==> src/rtl/channel_noise.sv <==
// channel_noise: adds scaled sum-of-four-uniform LFSR noise to an I/Q stream.
// Two-stage pipeline: stage 1 captures data and scaled noise, stage 2 adds and saturates.
module channel_noise #(
    parameter int unsigned NBT_OUT = 8,
    parameter int unsigned NBF_OUT = 6,
    parameter logic [14:0] SEED_I  = 15'h2A5B,
    parameter logic [14:0] SEED_Q  = 15'h1C37
) (
    input  logic                      clk,
    input  logic                      i_reset,
    input  logic signed [NBT_OUT-1:0] i_data_I,
    input  logic signed [NBT_OUT-1:0] i_data_Q,
    input  logic                      i_valid,
    input  logic                      i_noise_en,
    input  logic [2:0]                i_noise_shift,
    output logic signed [NBT_OUT-1:0] o_data_I,
    output logic signed [NBT_OUT-1:0] o_data_Q,
    output logic                      o_valid
);

    localparam int unsigned LW = 15;   // LFSR width
    localparam int unsigned NL = 4;    // LFSRs per branch
    localparam int unsigned NB = 2;    // branches: 0 = I, 1 = Q
    localparam int unsigned UW = 8;    // uniform sample width
    localparam int unsigned NW = 10;   // branch noise width
    localparam int unsigned SW = ((NBT_OUT > NW) ? NBT_OUT : NW) + 1;

    localparam logic signed [SW-1:0] SAT_MAX = SW'((1 << (NBT_OUT - 1)) - 1);
    localparam logic signed [SW-1:0] SAT_MIN = ~SAT_MAX;

    localparam logic [NB-1:0][LW-1:0] SEED_BASE = {SEED_Q, SEED_I};

    // Data and noise share the same LSB weight, so the fractional width only constrains the format.
    if (NBF_OUT >= NBT_OUT) begin : g_bad_format
    end

    // Per-LFSR seed: base xor k*0x1357, never all-zero.
    function automatic logic [LW-1:0] lfsr_seed(input logic [LW-1:0] base, input int unsigned k);
        logic [LW-1:0] s;
        s = base ^ LW'(k * 32'h1357);
        if (s == '0) begin
            s = LW'(1);
        end
        return s;
    endfunction

    logic [NB-1:0][NL-1:0][LW-1:0] lfsr_q, lfsr_d;
    logic [NB-1:0][NW-1:0]         noise_scl_c;
    logic [NB-1:0][NBT_OUT-1:0]    s1_data_q, s1_data_d;
    logic [NB-1:0][NW-1:0]         s1_noise_q, s1_noise_d;
    logic                          s1_valid_q;
    logic [NB-1:0][NBT_OUT-1:0]    out_data_q, out_data_d;
    logic                          out_valid_q;

    // LFSR advance on valid samples and branch noise from the pre-advance state.
    always_comb begin
        logic signed [NW-1:0] acc;
        lfsr_d      = lfsr_q;
        noise_scl_c = '0;
        acc         = '0;
        for (int b = 0; b < NB; b++) begin
            acc = '0;
            for (int k = 0; k < NL; k++) begin
                acc = acc + {{(NW-UW){lfsr_q[b][k][LW-1]}}, lfsr_q[b][k][LW-1 -: UW]};
                if (i_valid) begin
                    lfsr_d[b][k] = {lfsr_q[b][k][LW-2:0], lfsr_q[b][k][LW-1] ^ lfsr_q[b][k][LW-2]};
                end
            end
            noise_scl_c[b] = acc >>> i_noise_shift;
        end
    end

    // Stage 1 capture: data plus scaled (or zeroed) noise on each valid sample.
    always_comb begin
        s1_data_d  = s1_data_q;
        s1_noise_d = s1_noise_q;
        if (i_valid) begin
            s1_data_d[0] = i_data_I;
            s1_data_d[1] = i_data_Q;
            for (int b = 0; b < NB; b++) begin
                s1_noise_d[b] = i_noise_en ? noise_scl_c[b] : '0;
            end
        end
    end

    // Stage 2: widened add and saturation to the output range.
    always_comb begin
        logic signed [SW-1:0] sum;
        logic signed [SW-1:0] clip;
        out_data_d = out_data_q;
        sum        = '0;
        clip       = '0;
        for (int b = 0; b < NB; b++) begin
            sum = {{(SW-NBT_OUT){s1_data_q[b][NBT_OUT-1]}}, s1_data_q[b]}
                + {{(SW-NW){s1_noise_q[b][NW-1]}}, s1_noise_q[b]};
            if (sum > SAT_MAX) begin
                clip = SAT_MAX;
            end else if (sum < SAT_MIN) begin
                clip = SAT_MIN;
            end else begin
                clip = sum;
            end
            if (s1_valid_q) begin
                out_data_d[b] = clip[NBT_OUT-1:0];
            end
        end
    end

    // LFSR bank state; reset reloads the seeds.
    always_ff @(posedge clk or negedge i_reset) begin
        if (!i_reset) begin
            for (int b = 0; b < NB; b++) begin
                for (int unsigned k = 0; k < NL; k++) begin
                    lfsr_q[b][k] <= lfsr_seed(SEED_BASE[b], k);
                end
            end
        end else begin
            lfsr_q <= lfsr_d;
        end
    end

    // Pipeline registers; reset discards any in-flight sample.
    always_ff @(posedge clk or negedge i_reset) begin
        if (!i_reset) begin
            s1_data_q   <= '0;
            s1_noise_q  <= '0;
            s1_valid_q  <= 1'b0;
            out_data_q  <= '0;
            out_valid_q <= 1'b0;
        end else begin
            s1_data_q   <= s1_data_d;
            s1_noise_q  <= s1_noise_d;
            s1_valid_q  <= i_valid;
            out_data_q  <= out_data_d;
            out_valid_q <= s1_valid_q;
        end
    end

    assign o_data_I = out_data_q[0];
    assign o_data_Q = out_data_q[1];
    assign o_valid  = out_valid_q;

endmodule

==> config.mk <==
export PLATFORM = ihp-sg13g2
export DESIGN_NAME = channel_noise
export DESIGN_NICKNAME = d
export VERILOG_FILES = /design/src/rtl/channel_noise.sv
export SDC_FILE = /design/constraint.sdc
export NUM_CORES = 1
export LEC_CHECK = 0
export BUFFER_PORTS_ARGS = -buffer_cell sg13g2_buf_2
export CAP_MARGIN = 30
export CORE_AREA = 20 20 254 234
export DETAILED_ROUTE_END_ITERATION = 6
export DIE_AREA = 0 0 274 254
export PLACE_DENSITY = 0.66
export REMOVE_ABC_BUFFERS = 1
export SETUP_SLACK_MARGIN = 0.15
export SLEW_MARGIN = 30
export SYNTH_ARGS = -nofsm -noshare
export SYNTH_HDL_FRONTEND = slang
export SYNTH_SLANG_ARGS = --single-unit
==> constraint.sdc <==
create_clock -name clk -period 7.6 [get_ports clk]
set_input_delay 0.38 -clock clk [delete_from_list [all_inputs] [get_ports clk]]
set_output_delay 0.38 -clock clk [all_outputs]
set_load 0.02 [all_outputs]
After elaboration in Yosys (flattened, before gate mapping)
Cells that the tools add are included.
{ "word_totals": {"register_bits": 174, "in_bits": 23, "output_inout_bits": 17, "elab_cells": 44} }
{ "op_classes": {"n_addsub": 8, "order_cmp": 4, "n_shift": 2, "n_mux": 6, "bitwise": 8} }
{ "op_table": {"columns": ["op", "count"], "rows": [
  ["two-way mux 8 bit", 4],
  ["adder 8 x 10 -> 11 bit", 2],
  ["> comparator 11 x 8 -> 1 bit, second input constant", 2],
  ["< comparator 11 x 8 -> 1 bit, second input constant", 2],
  ["adder 10 bit", 2],
  ["adder 9 x 8 -> 10 bit", 2],
  ["two-way mux 10 bit", 2],
  [">>> shifter 10 x 3 -> 10 bit", 2],
  ["adder 8 x 8 -> 9 bit", 2],
  ["XOR 1 bit", 8]
]} }

Logic depth before layout (Yosys ltp)
Gate-level depths: netlist of run 1.
{ "logic_depth": {"depth_word": 5, "ltp_mapped": 17, "depth_no_buf": 12} }

Worst setup path before layout of run 1
No wires, ideal clock.
{ "synth_timing": {"kind": "reg-to-reg", "from": "register lfsr_q[68] (netlist bit)", "to": "register s1_noise_q[15] (netlist bit)", "setup_time_ns": 0.118, "arrival_ns": 2.398, "required_ns": 7.482, "setup_slack_ns": 5.084, "path_stages_with_launch": 16, "n_path_buf": 3, "period_less_slack_ns": 2.516, "cell_sequence": "dfrbpq_1 > xnor2_1 > xnor2_1 > mux2_2 > a22oi_1 > a221oi_1 > buf_4 > or4_1 > buf_8 > a221oi_1 > buf_4 > nand2_1 > xnor2_1 > a21oi_1 > a221oi_1 > a21o_1"} }
{ "synth_between": {"elab_chain_cells": 5} }
{ "synth_lines": {"columns": ["item", "line_no", "source"], "rows": [
  ["from (decl)", "47", "logic [NB-1:0][NL-1:0][LW-1:0] lfsr_q, lfsr_d;"],
  ["from (signal, indexed assignment)", "114", "lfsr_q[b][k] <= lfsr_seed(SEED_BASE[b], k);"],
  ["from (signal assigned)", "118", "lfsr_q <= lfsr_d;"],
  ["adder 8 x 8 -> 9 bit", "64", "acc = acc + {{(NW-UW){lfsr_q[b][k][LW-1]}}, lfsr_q[b][k][LW-1 -: UW]};"],
  ["adder 9 x 8 -> 10 bit", "64", null],
  ["adder 10 bit", "64", null],
  [">>> shifter 10 x 3 -> 10 bit", "69", "noise_scl_c[b] = acc >>> i_noise_shift;"],
  ["two-way mux 10 bit", "81", "s1_noise_d[b] = i_noise_en ? noise_scl_c[b] : '0;"],
  ["to (signal assigned)", "132", "s1_noise_q <= s1_noise_d;"],
  ["to (decl)", "50", "logic [NB-1:0][NW-1:0] s1_noise_q, s1_noise_d;"]
]} }
Every way passes these cells.
A chain may end at the register's enable or synchronous reset.

Final worst setup path of run 1
{ "layout_timing": {"from": "register lfsr_q[68] (netlist bit)", "to": "register s1_noise_q[13] (netlist bit)"} }
The elaborated chain is that of the path after synthesis.

==> metrics.txt, run 1 <==
quantity of hold-fixing buffers added after cts 0; Syn Inst Count between 1000 and 1500; outcome complete, but fails checks; max-cap check violation count 0; Tapcell Cnt 0; Total Negative Setup Slacks 0 ns; area of the die about 70000 um2; Period minus WS final around 3.0 ns; PostCTS Resize Cnt 0; Routability Congestion 0.501; commonest cells after routing, fill and taps aside 174 x sg13g2_dfrbpq_1, 139 x sg13g2_o21ai_1, 124 x sg13g2_nand2_1; share of the cycle needed by the critical path after routing between 30 and 40%; instance count along the most critical hold path 3; standby leakage power between 1.5 and 2 uW; Metal3 Routed Length between 10000 and 15000 um; die outline height ~250 um; number of max-fanout violations in the final report 1; pin count of the biggest net entering global routing 17; number of buffers on the longest clock path 3; proportion of layout cells with a drive suffix above 1 under 10%; net total in the final layout ~1300; startpoint of the lowest-slack hold path i_data_I[6]; count of buffers inserted at the top-level ports 39; number of cells on the worst reg-to-reg path 12; endpoint with the worst hold slack s1_data_q[6]$_DFFE_PN0P_; floorplan row count between 50 and 60; HPWL after detailed placement about 24000 um; Root Driver sg13g2_buf_8; post-synth cell types 37; fin. max-slew vios 0; Critical Path Start Type flop; number of endpoints failing setup at the final stage 0; most area-consuming cells after synthesis sg13g2_dfrbpq_1 44%, sg13g2_mux2_1 7.5%, sg13g2_xnor2_1 6.9%; Slew Limit Headroom approximately four fifths; Min Hold Slack approximately 0.18 ns; Clk pin slew, worst setup/hold paths about 0.030 ns; number of violations reported at the end of detailed-routing iteration 0 between 300 and 400; worst ir drop on vdd 10.6 mV; initial cell density of the core around two fifths; reg-to-reg endpoint s1_noise_q[13]$_DFFE_PN0P_; Die Span X around 270 um; synthesis warning total 1; Top FF cell, synth sg13g2_dfrbpq_1; remaining antenna violation count after routing 0; number of sinks handled by clock tree synthesis about 170; Post-Route WL about 32000 um; final hold vios 0; setup repair after global routing missed its margin no; reg-to-reg critical path startpoint lfsr_q[68]$_DFFE_PN0P_; Synth top area share around 44%; Post-Syn Area per Cell 16.0 um2; Max Clk Rate ~0.33 GHz; overall via count from detail_route 8548; clock tree from TritonCTS built; post-placement cell area about 20000 um2; clock insertion delay at the later pin of the skew report ~0.38 ns; power per unit of standard cell area roughly 220 nW/um2; num ports 40; arrival time of data at the critical path endpoint ~3.3 ns; length of routed Metal4 wiring around 600 um; first-pass GRT wire length ~53000 um; largest driver fanout on the critical path 8; Pre-antenna DRT Iters 4; via count of the first global-routing pass 8859; worst setup skew after layout roughly 0.010 ns; number of antenna violations at the first check in global routing 0; Critical Setup Path Class flop to flop; # DRC 0; H-tree level count 5; vias per std cell approximately 6.5; cell area after technology mapping about 20000 um2; type of the tightest min-delay check primary input to flop; worst setup slack for register-to-register paths ~4.6 ns; post-synthesis sequential element count 174; Overflow after GRT 0; uppermost layer routed Metal4; gr usage total under 10%; core box area slightly below 50000 um2; Finished Core Util a little over two fifths; mean routed wirelength per cell ~24 um; failing checks max-fanout violations; post-route cell area about 21000 um2; antenna diode count 0; worst slew pin tran ~0.5 ns; Routed Metal2 length 16400 um; Worst EP required ~7.9 ns; area growth from synthesis to layout 8.39%; crit end category flop; most common cell after layout, fill and taps aside sg13g2_dfrbpq_1; cell type with the highest aggregate area in the netlist sg13g2_dfrbpq_1; Post-CTS Setup Repair Bufs 0; Inserted Clock Buffers 49; sequential element share of the synthesized area ~44%
==> kinds of logic (layout without fill, tap and decap cells) <==
kind of cell	Yosys count	after routing	synth area share [%]
muxes	88	88	8.55
and+or+nand+nor	396	396	17.2
xor gates and xnor gates	114	114	8.50
buffers and inverters	143	245	6.39
DFF	174	174	43.8
AOI/OAI and AO/OA	303	303	15.5
==> cells in the mapped netlist, drive strengths merged (15+ instances only) <==
| master | n |
|---|---|
| nor2b | 21 |
| buf | 90 |
| xnor2 | 93 |
| or2 | 15 |
| dfrbpq | 174 |
| inv | 53 |
| nor3 | 29 |
| mux2 | 85 |
| nor4 | 15 |
| and2 | 19 |
| a22oi | 16 |
| a21o | 25 |
| nor2 | 102 |
| a21oi | 98 |
| nand2 | 125 |
| o21ai | 139 |
| xor2 | 21 |
| a221oi | 25 |
| nand2b | 24 |
==> metal layers <==
layer / global-route usage (%) / vias to the layer above
Metal4: 0 / 0
Metal3: 10.3 / 127
Metal2: 14.6 / 3910
Metal5: 0 / -
Metal1: - / 4511
==> registers in the layout (all words and copies together), names as in the netlist <==
| register | flops |
|---|---|
| o_data_Q | 8 |
| s1_valid_q | 1 |
| lfsr_q | 120 |
| s1_data_q | 16 |
| o_data_I | 8 |
| o_valid | 1 |
| s1_noise_q | 20 |
==> area by class of cell <==
cell class	instances	area, um2
Fill cell	2883	27500
Multi-Input combinational cell	901	9700
Sequential cell	174	8520
Clock buffer	49	1500
Timing Repair Buffer	129	1010
Inverter	53	290
Clock inverter	14	76.2
==> through the flow <==
stage	std cells	setup WS, ns	total power [uW]
3_5_place_dp	1257	4.63	3780
6_report	1320	4.59	4740
5_1_grt	1320	4.36	5050
4_1_cts	1320	4.63	4740
3_3_place_gp	1257	4.72	3740
2_1_floorplan	1128	5.02	3320
==> report_power, final <==
part / switching [uW] / internal (uW) / total [uW]
clock: 308 / 630 / 939
sequential: 158 / 1600 / 1760
combinational: 1180 / 861 / 2040
==> worst max-delay path, stage by stage, from the launching register on <==
cell	delay, ns
sg13g2_dfrbpq_1	0.22
sg13g2_xnor2_1	0.15
sg13g2_xnor2_1	0.29
sg13g2_mux2_2	0.25
sg13g2_a22oi_1	0.18
sg13g2_a221oi_1	0.20
sg13g2_or4_1	0.35
sg13g2_a221oi_1	0.35
sg13g2_o21ai_1	0.35
sg13g2_and3_1	0.17
sg13g2_o21ai_1	0.13
sg13g2_a221oi_1	0.09
sg13g2_or3_1	0.16
==> how the worst max path moves through the flow <==
| stage | start | to | slack [ns] | cells past startpoint |
|---|---|---|---|---|
| 3_5_place_dp | lfsr_q[68]$_DFFE_PN0P_ | s1_noise_q[13]$_DFFE_PN0P_ | 4.63 | 12 |
| 5_1_grt | lfsr_q[68]$_DFFE_PN0P_ | s1_noise_q[13]$_DFFE_PN0P_ | 4.36 | 12 |
| 2_1_floorplan | lfsr_q[68]$_DFFE_PN0P_ | s1_noise_q[13]$_DFFE_PN0P_ | 5.02 | 12 |
| 3_3_place_gp | lfsr_q[68]$_DFFE_PN0P_ | s1_noise_q[13]$_DFFE_PN0P_ | 4.72 | 12 |
| 6_report | lfsr_q[68]$_DFFE_PN0P_ | s1_noise_q[13]$_DFFE_PN0P_ | 4.59 | 12 |
| 4_1_cts | lfsr_q[68]$_DFFE_PN0P_ | s1_noise_q[13]$_DFFE_PN0P_ | 4.63 | 12 |
(Power assumes the default switching activity.)
==> run 2: changes to the inputs <==
--- a/config.mk
+++ b/config.mk
@@ -5,12 +5,13 @@
 export SDC_FILE = /design/constraint.sdc
 export NUM_CORES = 1
 export LEC_CHECK = 0
+export ABC_AREA = 1
 export BUFFER_PORTS_ARGS = -buffer_cell sg13g2_buf_2
 export CAP_MARGIN = 30
-export CORE_AREA = 20 20 254 234
+export CORE_AREA = 20 20 240 221
 export DETAILED_ROUTE_END_ITERATION = 6
-export DIE_AREA = 0 0 274 254
-export PLACE_DENSITY = 0.66
+export DIE_AREA = 0 0 260 241
+export PLACE_DENSITY = 0.67
 export REMOVE_ABC_BUFFERS = 1
 export SETUP_SLACK_MARGIN = 0.15
 export SLEW_MARGIN = 30
==> constraint.sdc (replaced) <==
create_clock -name clk -period 3 [get_ports clk]
set_input_delay 0.15 -clock clk [delete_from_list [all_inputs] [get_ports clk]]
set_output_delay 0.15 -clock clk [all_outputs]
set_load 0.02 [all_outputs]
==> metrics.txt, run 2 <==
antenna diode count 0 (unchanged); Post-Syn Area per Cell 15.3 um2 (-4.5%); Synth top area share 49.5% (+5.7 points); post-synth cell types 25 (-32%); cell type with the highest aggregate area in the netlist sg13g2_dfrbpq_1; arrival time of data at the critical path endpoint 2.39 ns (-0.87 ns); part of the total power dissipated in sequential elements 44.7% (+7.6 points); area of the die 62700 um2 (-10%); number of cells in the design after placement 1201 (-4.5%); Critical Setup Path Class flop to flop; via count of the first global-routing pass 7478 (-16%); floorplan row count 52 (-5.5%); remaining antenna violation count after routing 0 (unchanged); synthesis warning total 1 (unchanged); Metal3 track demand over resource 9.36% (-0.94 points); number of violations reported at the end of detailed-routing iteration 0 230 (-34%); Tapcell Cnt 0 (unchanged); Net Sw Power 2540 uW (+54%); area growth from synthesis to layout 13.3%; Post-Route WL 26100 um (-18%); number of endpoints failing setup at the final stage 0 (unchanged); mean routed wirelength per cell 20.4 um (-16%); initial cell density of the core 39.9% (-0.20 points); number of antenna violations at the first check in global routing 0 (unchanged); Top FF cell, synth sg13g2_dfrbpq_1; fraction of power consumed by combinational cells 29.2% (-14 points); clock tree from TritonCTS built; vias per std cell 5.73 (-12%); global routing usage on Metal4 0% (unchanged); sequential element share of the synthesized area 49.5% (+5.7 points); portion of total power attributed to the clock network 26.1% (+6.3 points); power per unit of standard cell area 464 nW/um2 (+110%); Syn Inst Count 1129 (-7.3%); Pre-antenna DRT Iters 4 (unchanged); Finished Layout Cells 1280 (-3.0%); Worst EP required 3.24 ns (-4.61 ns); commonest cells after routing, fill and taps aside 174 x sg13g2_dfrbpq_1, 166 x sg13g2_nand2_1, 133 x sg13g2_a21oi_1; HPWL after detailed placement 19700 um (-18%); proportion of layout cells with a drive suffix above 1 11.8% (+4.0 points); share of the cycle needed by the critical path after routing 71.4% (+32 points); failing checks max-fanout violations; worst setup skew after layout 0.00631 ns (-0.00377 ns); Inserted Clock Buffers 49 (unchanged); fin. max-slew vios 0 (unchanged); number of sinks handled by clock tree synthesis 174 (unchanged); Period minus WS final 2.14 ns (-0.865 ns); outcome complete, but fails checks; count of buffers inserted at the top-level ports 39 (unchanged); largest driver fanout on the critical path 7 (-1); worst ir drop on vdd 6.35 mV (-40%); Total Negative Setup Slacks 0 ns (unchanged); crit-path max cell delay 0.23 ns (-0.12 ns); switching part of the total 28.0% (-6.7 points); pin count of the biggest net entering global routing 17 (unchanged); pre-CTS setup slack 0.871 ns (-3.76 ns); final worst slack 0.857 ns (-3.73 ns); list of cells traversed by the critical path xnor2_1 -> nand2_1 -> nand3_1 -> nand3_1 -> nand3_1 -> o21ai_1 -> nand2_2 -> nand2_2 -> nand2_2 -> nand2_2 -> nand2_2 -> nand2_2 -> nand2_2 -> nand2_2 -> nand2_2 -> nand2_2 -> xnor2_1 -> o21ai_1 -> nand2_1 -> nand3_1 -> nand2_1 -> o21ai_1; H-tree level count 5 (unchanged); cell area after technology mapping 17200 um2 (-12%); post-synthesis sequential element count 174 (unchanged); flip-flop count of the largest register after layout 120 (unchanged); number of max-fanout violations in the final report 1 (unchanged); # DRC 0 (unchanged); net total in the final layout 1291 (-3.0%); die outline height 241 um (-5.1%); Clk pin slew, worst setup/hold paths 0.03 ns (about the same); post-route cell area 19500 um2 (-7.5%); final hold vios 0 (unchanged); Max Clk Rate 0.467 GHz (+40%); gr usage total 5.62% (-0.49 points); standby leakage power 1.60 uW (-14%); type of the tightest min-delay check primary input to flop; most common cell after layout, fill and taps aside sg13g2_dfrbpq_1; Overflow after GRT 0 (unchanged); most common cell in the synthesized netlist sg13g2_dfrbpq_1; Post-CTS Setup Repair Bufs 0 (unchanged); max-cap check violation count 0 (unchanged); number of buffers on the longest clock path 3 (unchanged); overall via count from detail_route 7331 (-14%); Slew Limit Headroom 90.6% (+11 points); num ports 40 (unchanged); Root Driver sg13g2_buf_8; crit end category flop; fill cell instance count of the final layout 2578 (-11%); design internal power 6510 uW (+110%); Critical Path Start Type flop; master of the slowest instance on the critical path sg13g2_dfrbpq_1; PostCTS Resize Cnt 0 (unchanged); first-pass GRT wire length 43600 um (-18%); Routability Congestion 0.505 (+0.72%); most area-consuming cells after synthesis sg13g2_dfrbpq_1 49%, sg13g2_a21oi_1 7.0%, sg13g2_nand2_1 7.0%; GR peak layer Metal2; most common library cells after synthesis 174 x sg13g2_dfrbpq_1, 166 x sg13g2_nand2_1, 133 x sg13g2_a21oi_1; clock insertion delay at the later pin of the skew report 0.37 ns (about the same); Top reg by flops lfsr_q; post-placement cell area 17700 um2 (-9.5%); Die Span X 260 um (-5.1%); Largest regs lfsr_q (120), s1_noise_q (20), s1_data_q (16); core box area 43200 um2 (-11%); global-route Metal2 utilization 13.6% (-1.0 points); post-route total power 9060 uW (+91%); setup repair after global routing missed its margin no; worst slew pin tran 0.235 ns (-0.269 ns); most frequent CP cell sg13g2_nand2_2
[run 2: power groups by stage]
stage / combinational, uW / clock, uW / sequential, uW
global placement: 2570 / 0 / 4060
CTS: 2650 / 2400 / 4060
floorplan: 2030 / 0 / 4060
detailed placement: 2620 / 0 / 4080
global route: 2970 / 2510 / 4100
finish: 2640 / 2370 / 4050
[run 2: stage by stage]
step	util (%)	hold slack, ns
final	45.1	0.0194
after detailed placement	40.9	0.254
after global placement	40.9	0.253
after global routing	45.1	0.0122
after floorplan	-	0.182
after CTS	45.1	0.00563
[run 2: layer usage]
layer | share of wire, % | wire [um] | vias up
Metal5 | 0 | 0 | -
Metal4 | 1.0 | 265 | 0
Metal3 | 45 | 11700 | 61
Metal2 | 54 | 14100 | 3226
Metal1 | - | - | 4044
[run 2: logic make-up after synthesis]
group / count (synthesis) / synth area share [%]
DFF: 174 / 49.5
and+or+nand+nor: 434 / 20.5
muxes: 22 / 2.32
AOI/OAI and AO/OA: 235 / 12.7
xor gates and xnor gates: 98 / 8.26
buffers and inverters: 166 / 6.72
[run 2: final cells by class]
type	instances	area [um2]	area share, %
sequential	174	8520	43.7
multi-input combinational	789	7540	38.7
clock buffer	49	1500	7.71
timing repair buffer	136	1200	6.18
inverter	118	657	3.37
clock inverter	14	76.2	0.391
[run 2: final timing paths]
path / cells past startpoint / start / slack, ns / end
hold / removal: 2 / i_valid / 0.02 / lfsr_q[91]$_DFFE_PN0P_
setup reg to reg: 22 / lfsr_q[83]$_DFFE_PN1P_ / 0.86 / s1_noise_q[11]$_DFFE_PN0P_
max in group asynchronous: 5 / i_reset / 2.05 / lfsr_q[23]$_DFFE_PN1P_
min in group asynchronous: 1 / i_reset / 0.03 / lfsr_q[90]$_DFFE_PN1P_
setup / recovery: 22 / lfsr_q[83]$_DFFE_PN1P_ / 0.86 / s1_noise_q[11]$_DFFE_PN0P_
hold reg to reg: 1 / lfsr_q[51]$_DFFE_PN1P_ / 0.27 / lfsr_q[52]$_DFFE_PN0P_
[run 2: worst max-delay path, delay by kind of cell (launching register included)]
kind / cells / cell delay, ns
AO/OA/AOI/OAI: 3 / 0.37
XOR/XNOR: 2 / 0.20
AND/OR/NAND/NOR: 17 / 1.23
flip-flops: 1 / 0.23
[run 2: what timing repair did]
action,CTS,global route
setup endpoints to repair,0,0
hold endpoints to repair,16,0
hold buffers,16,0
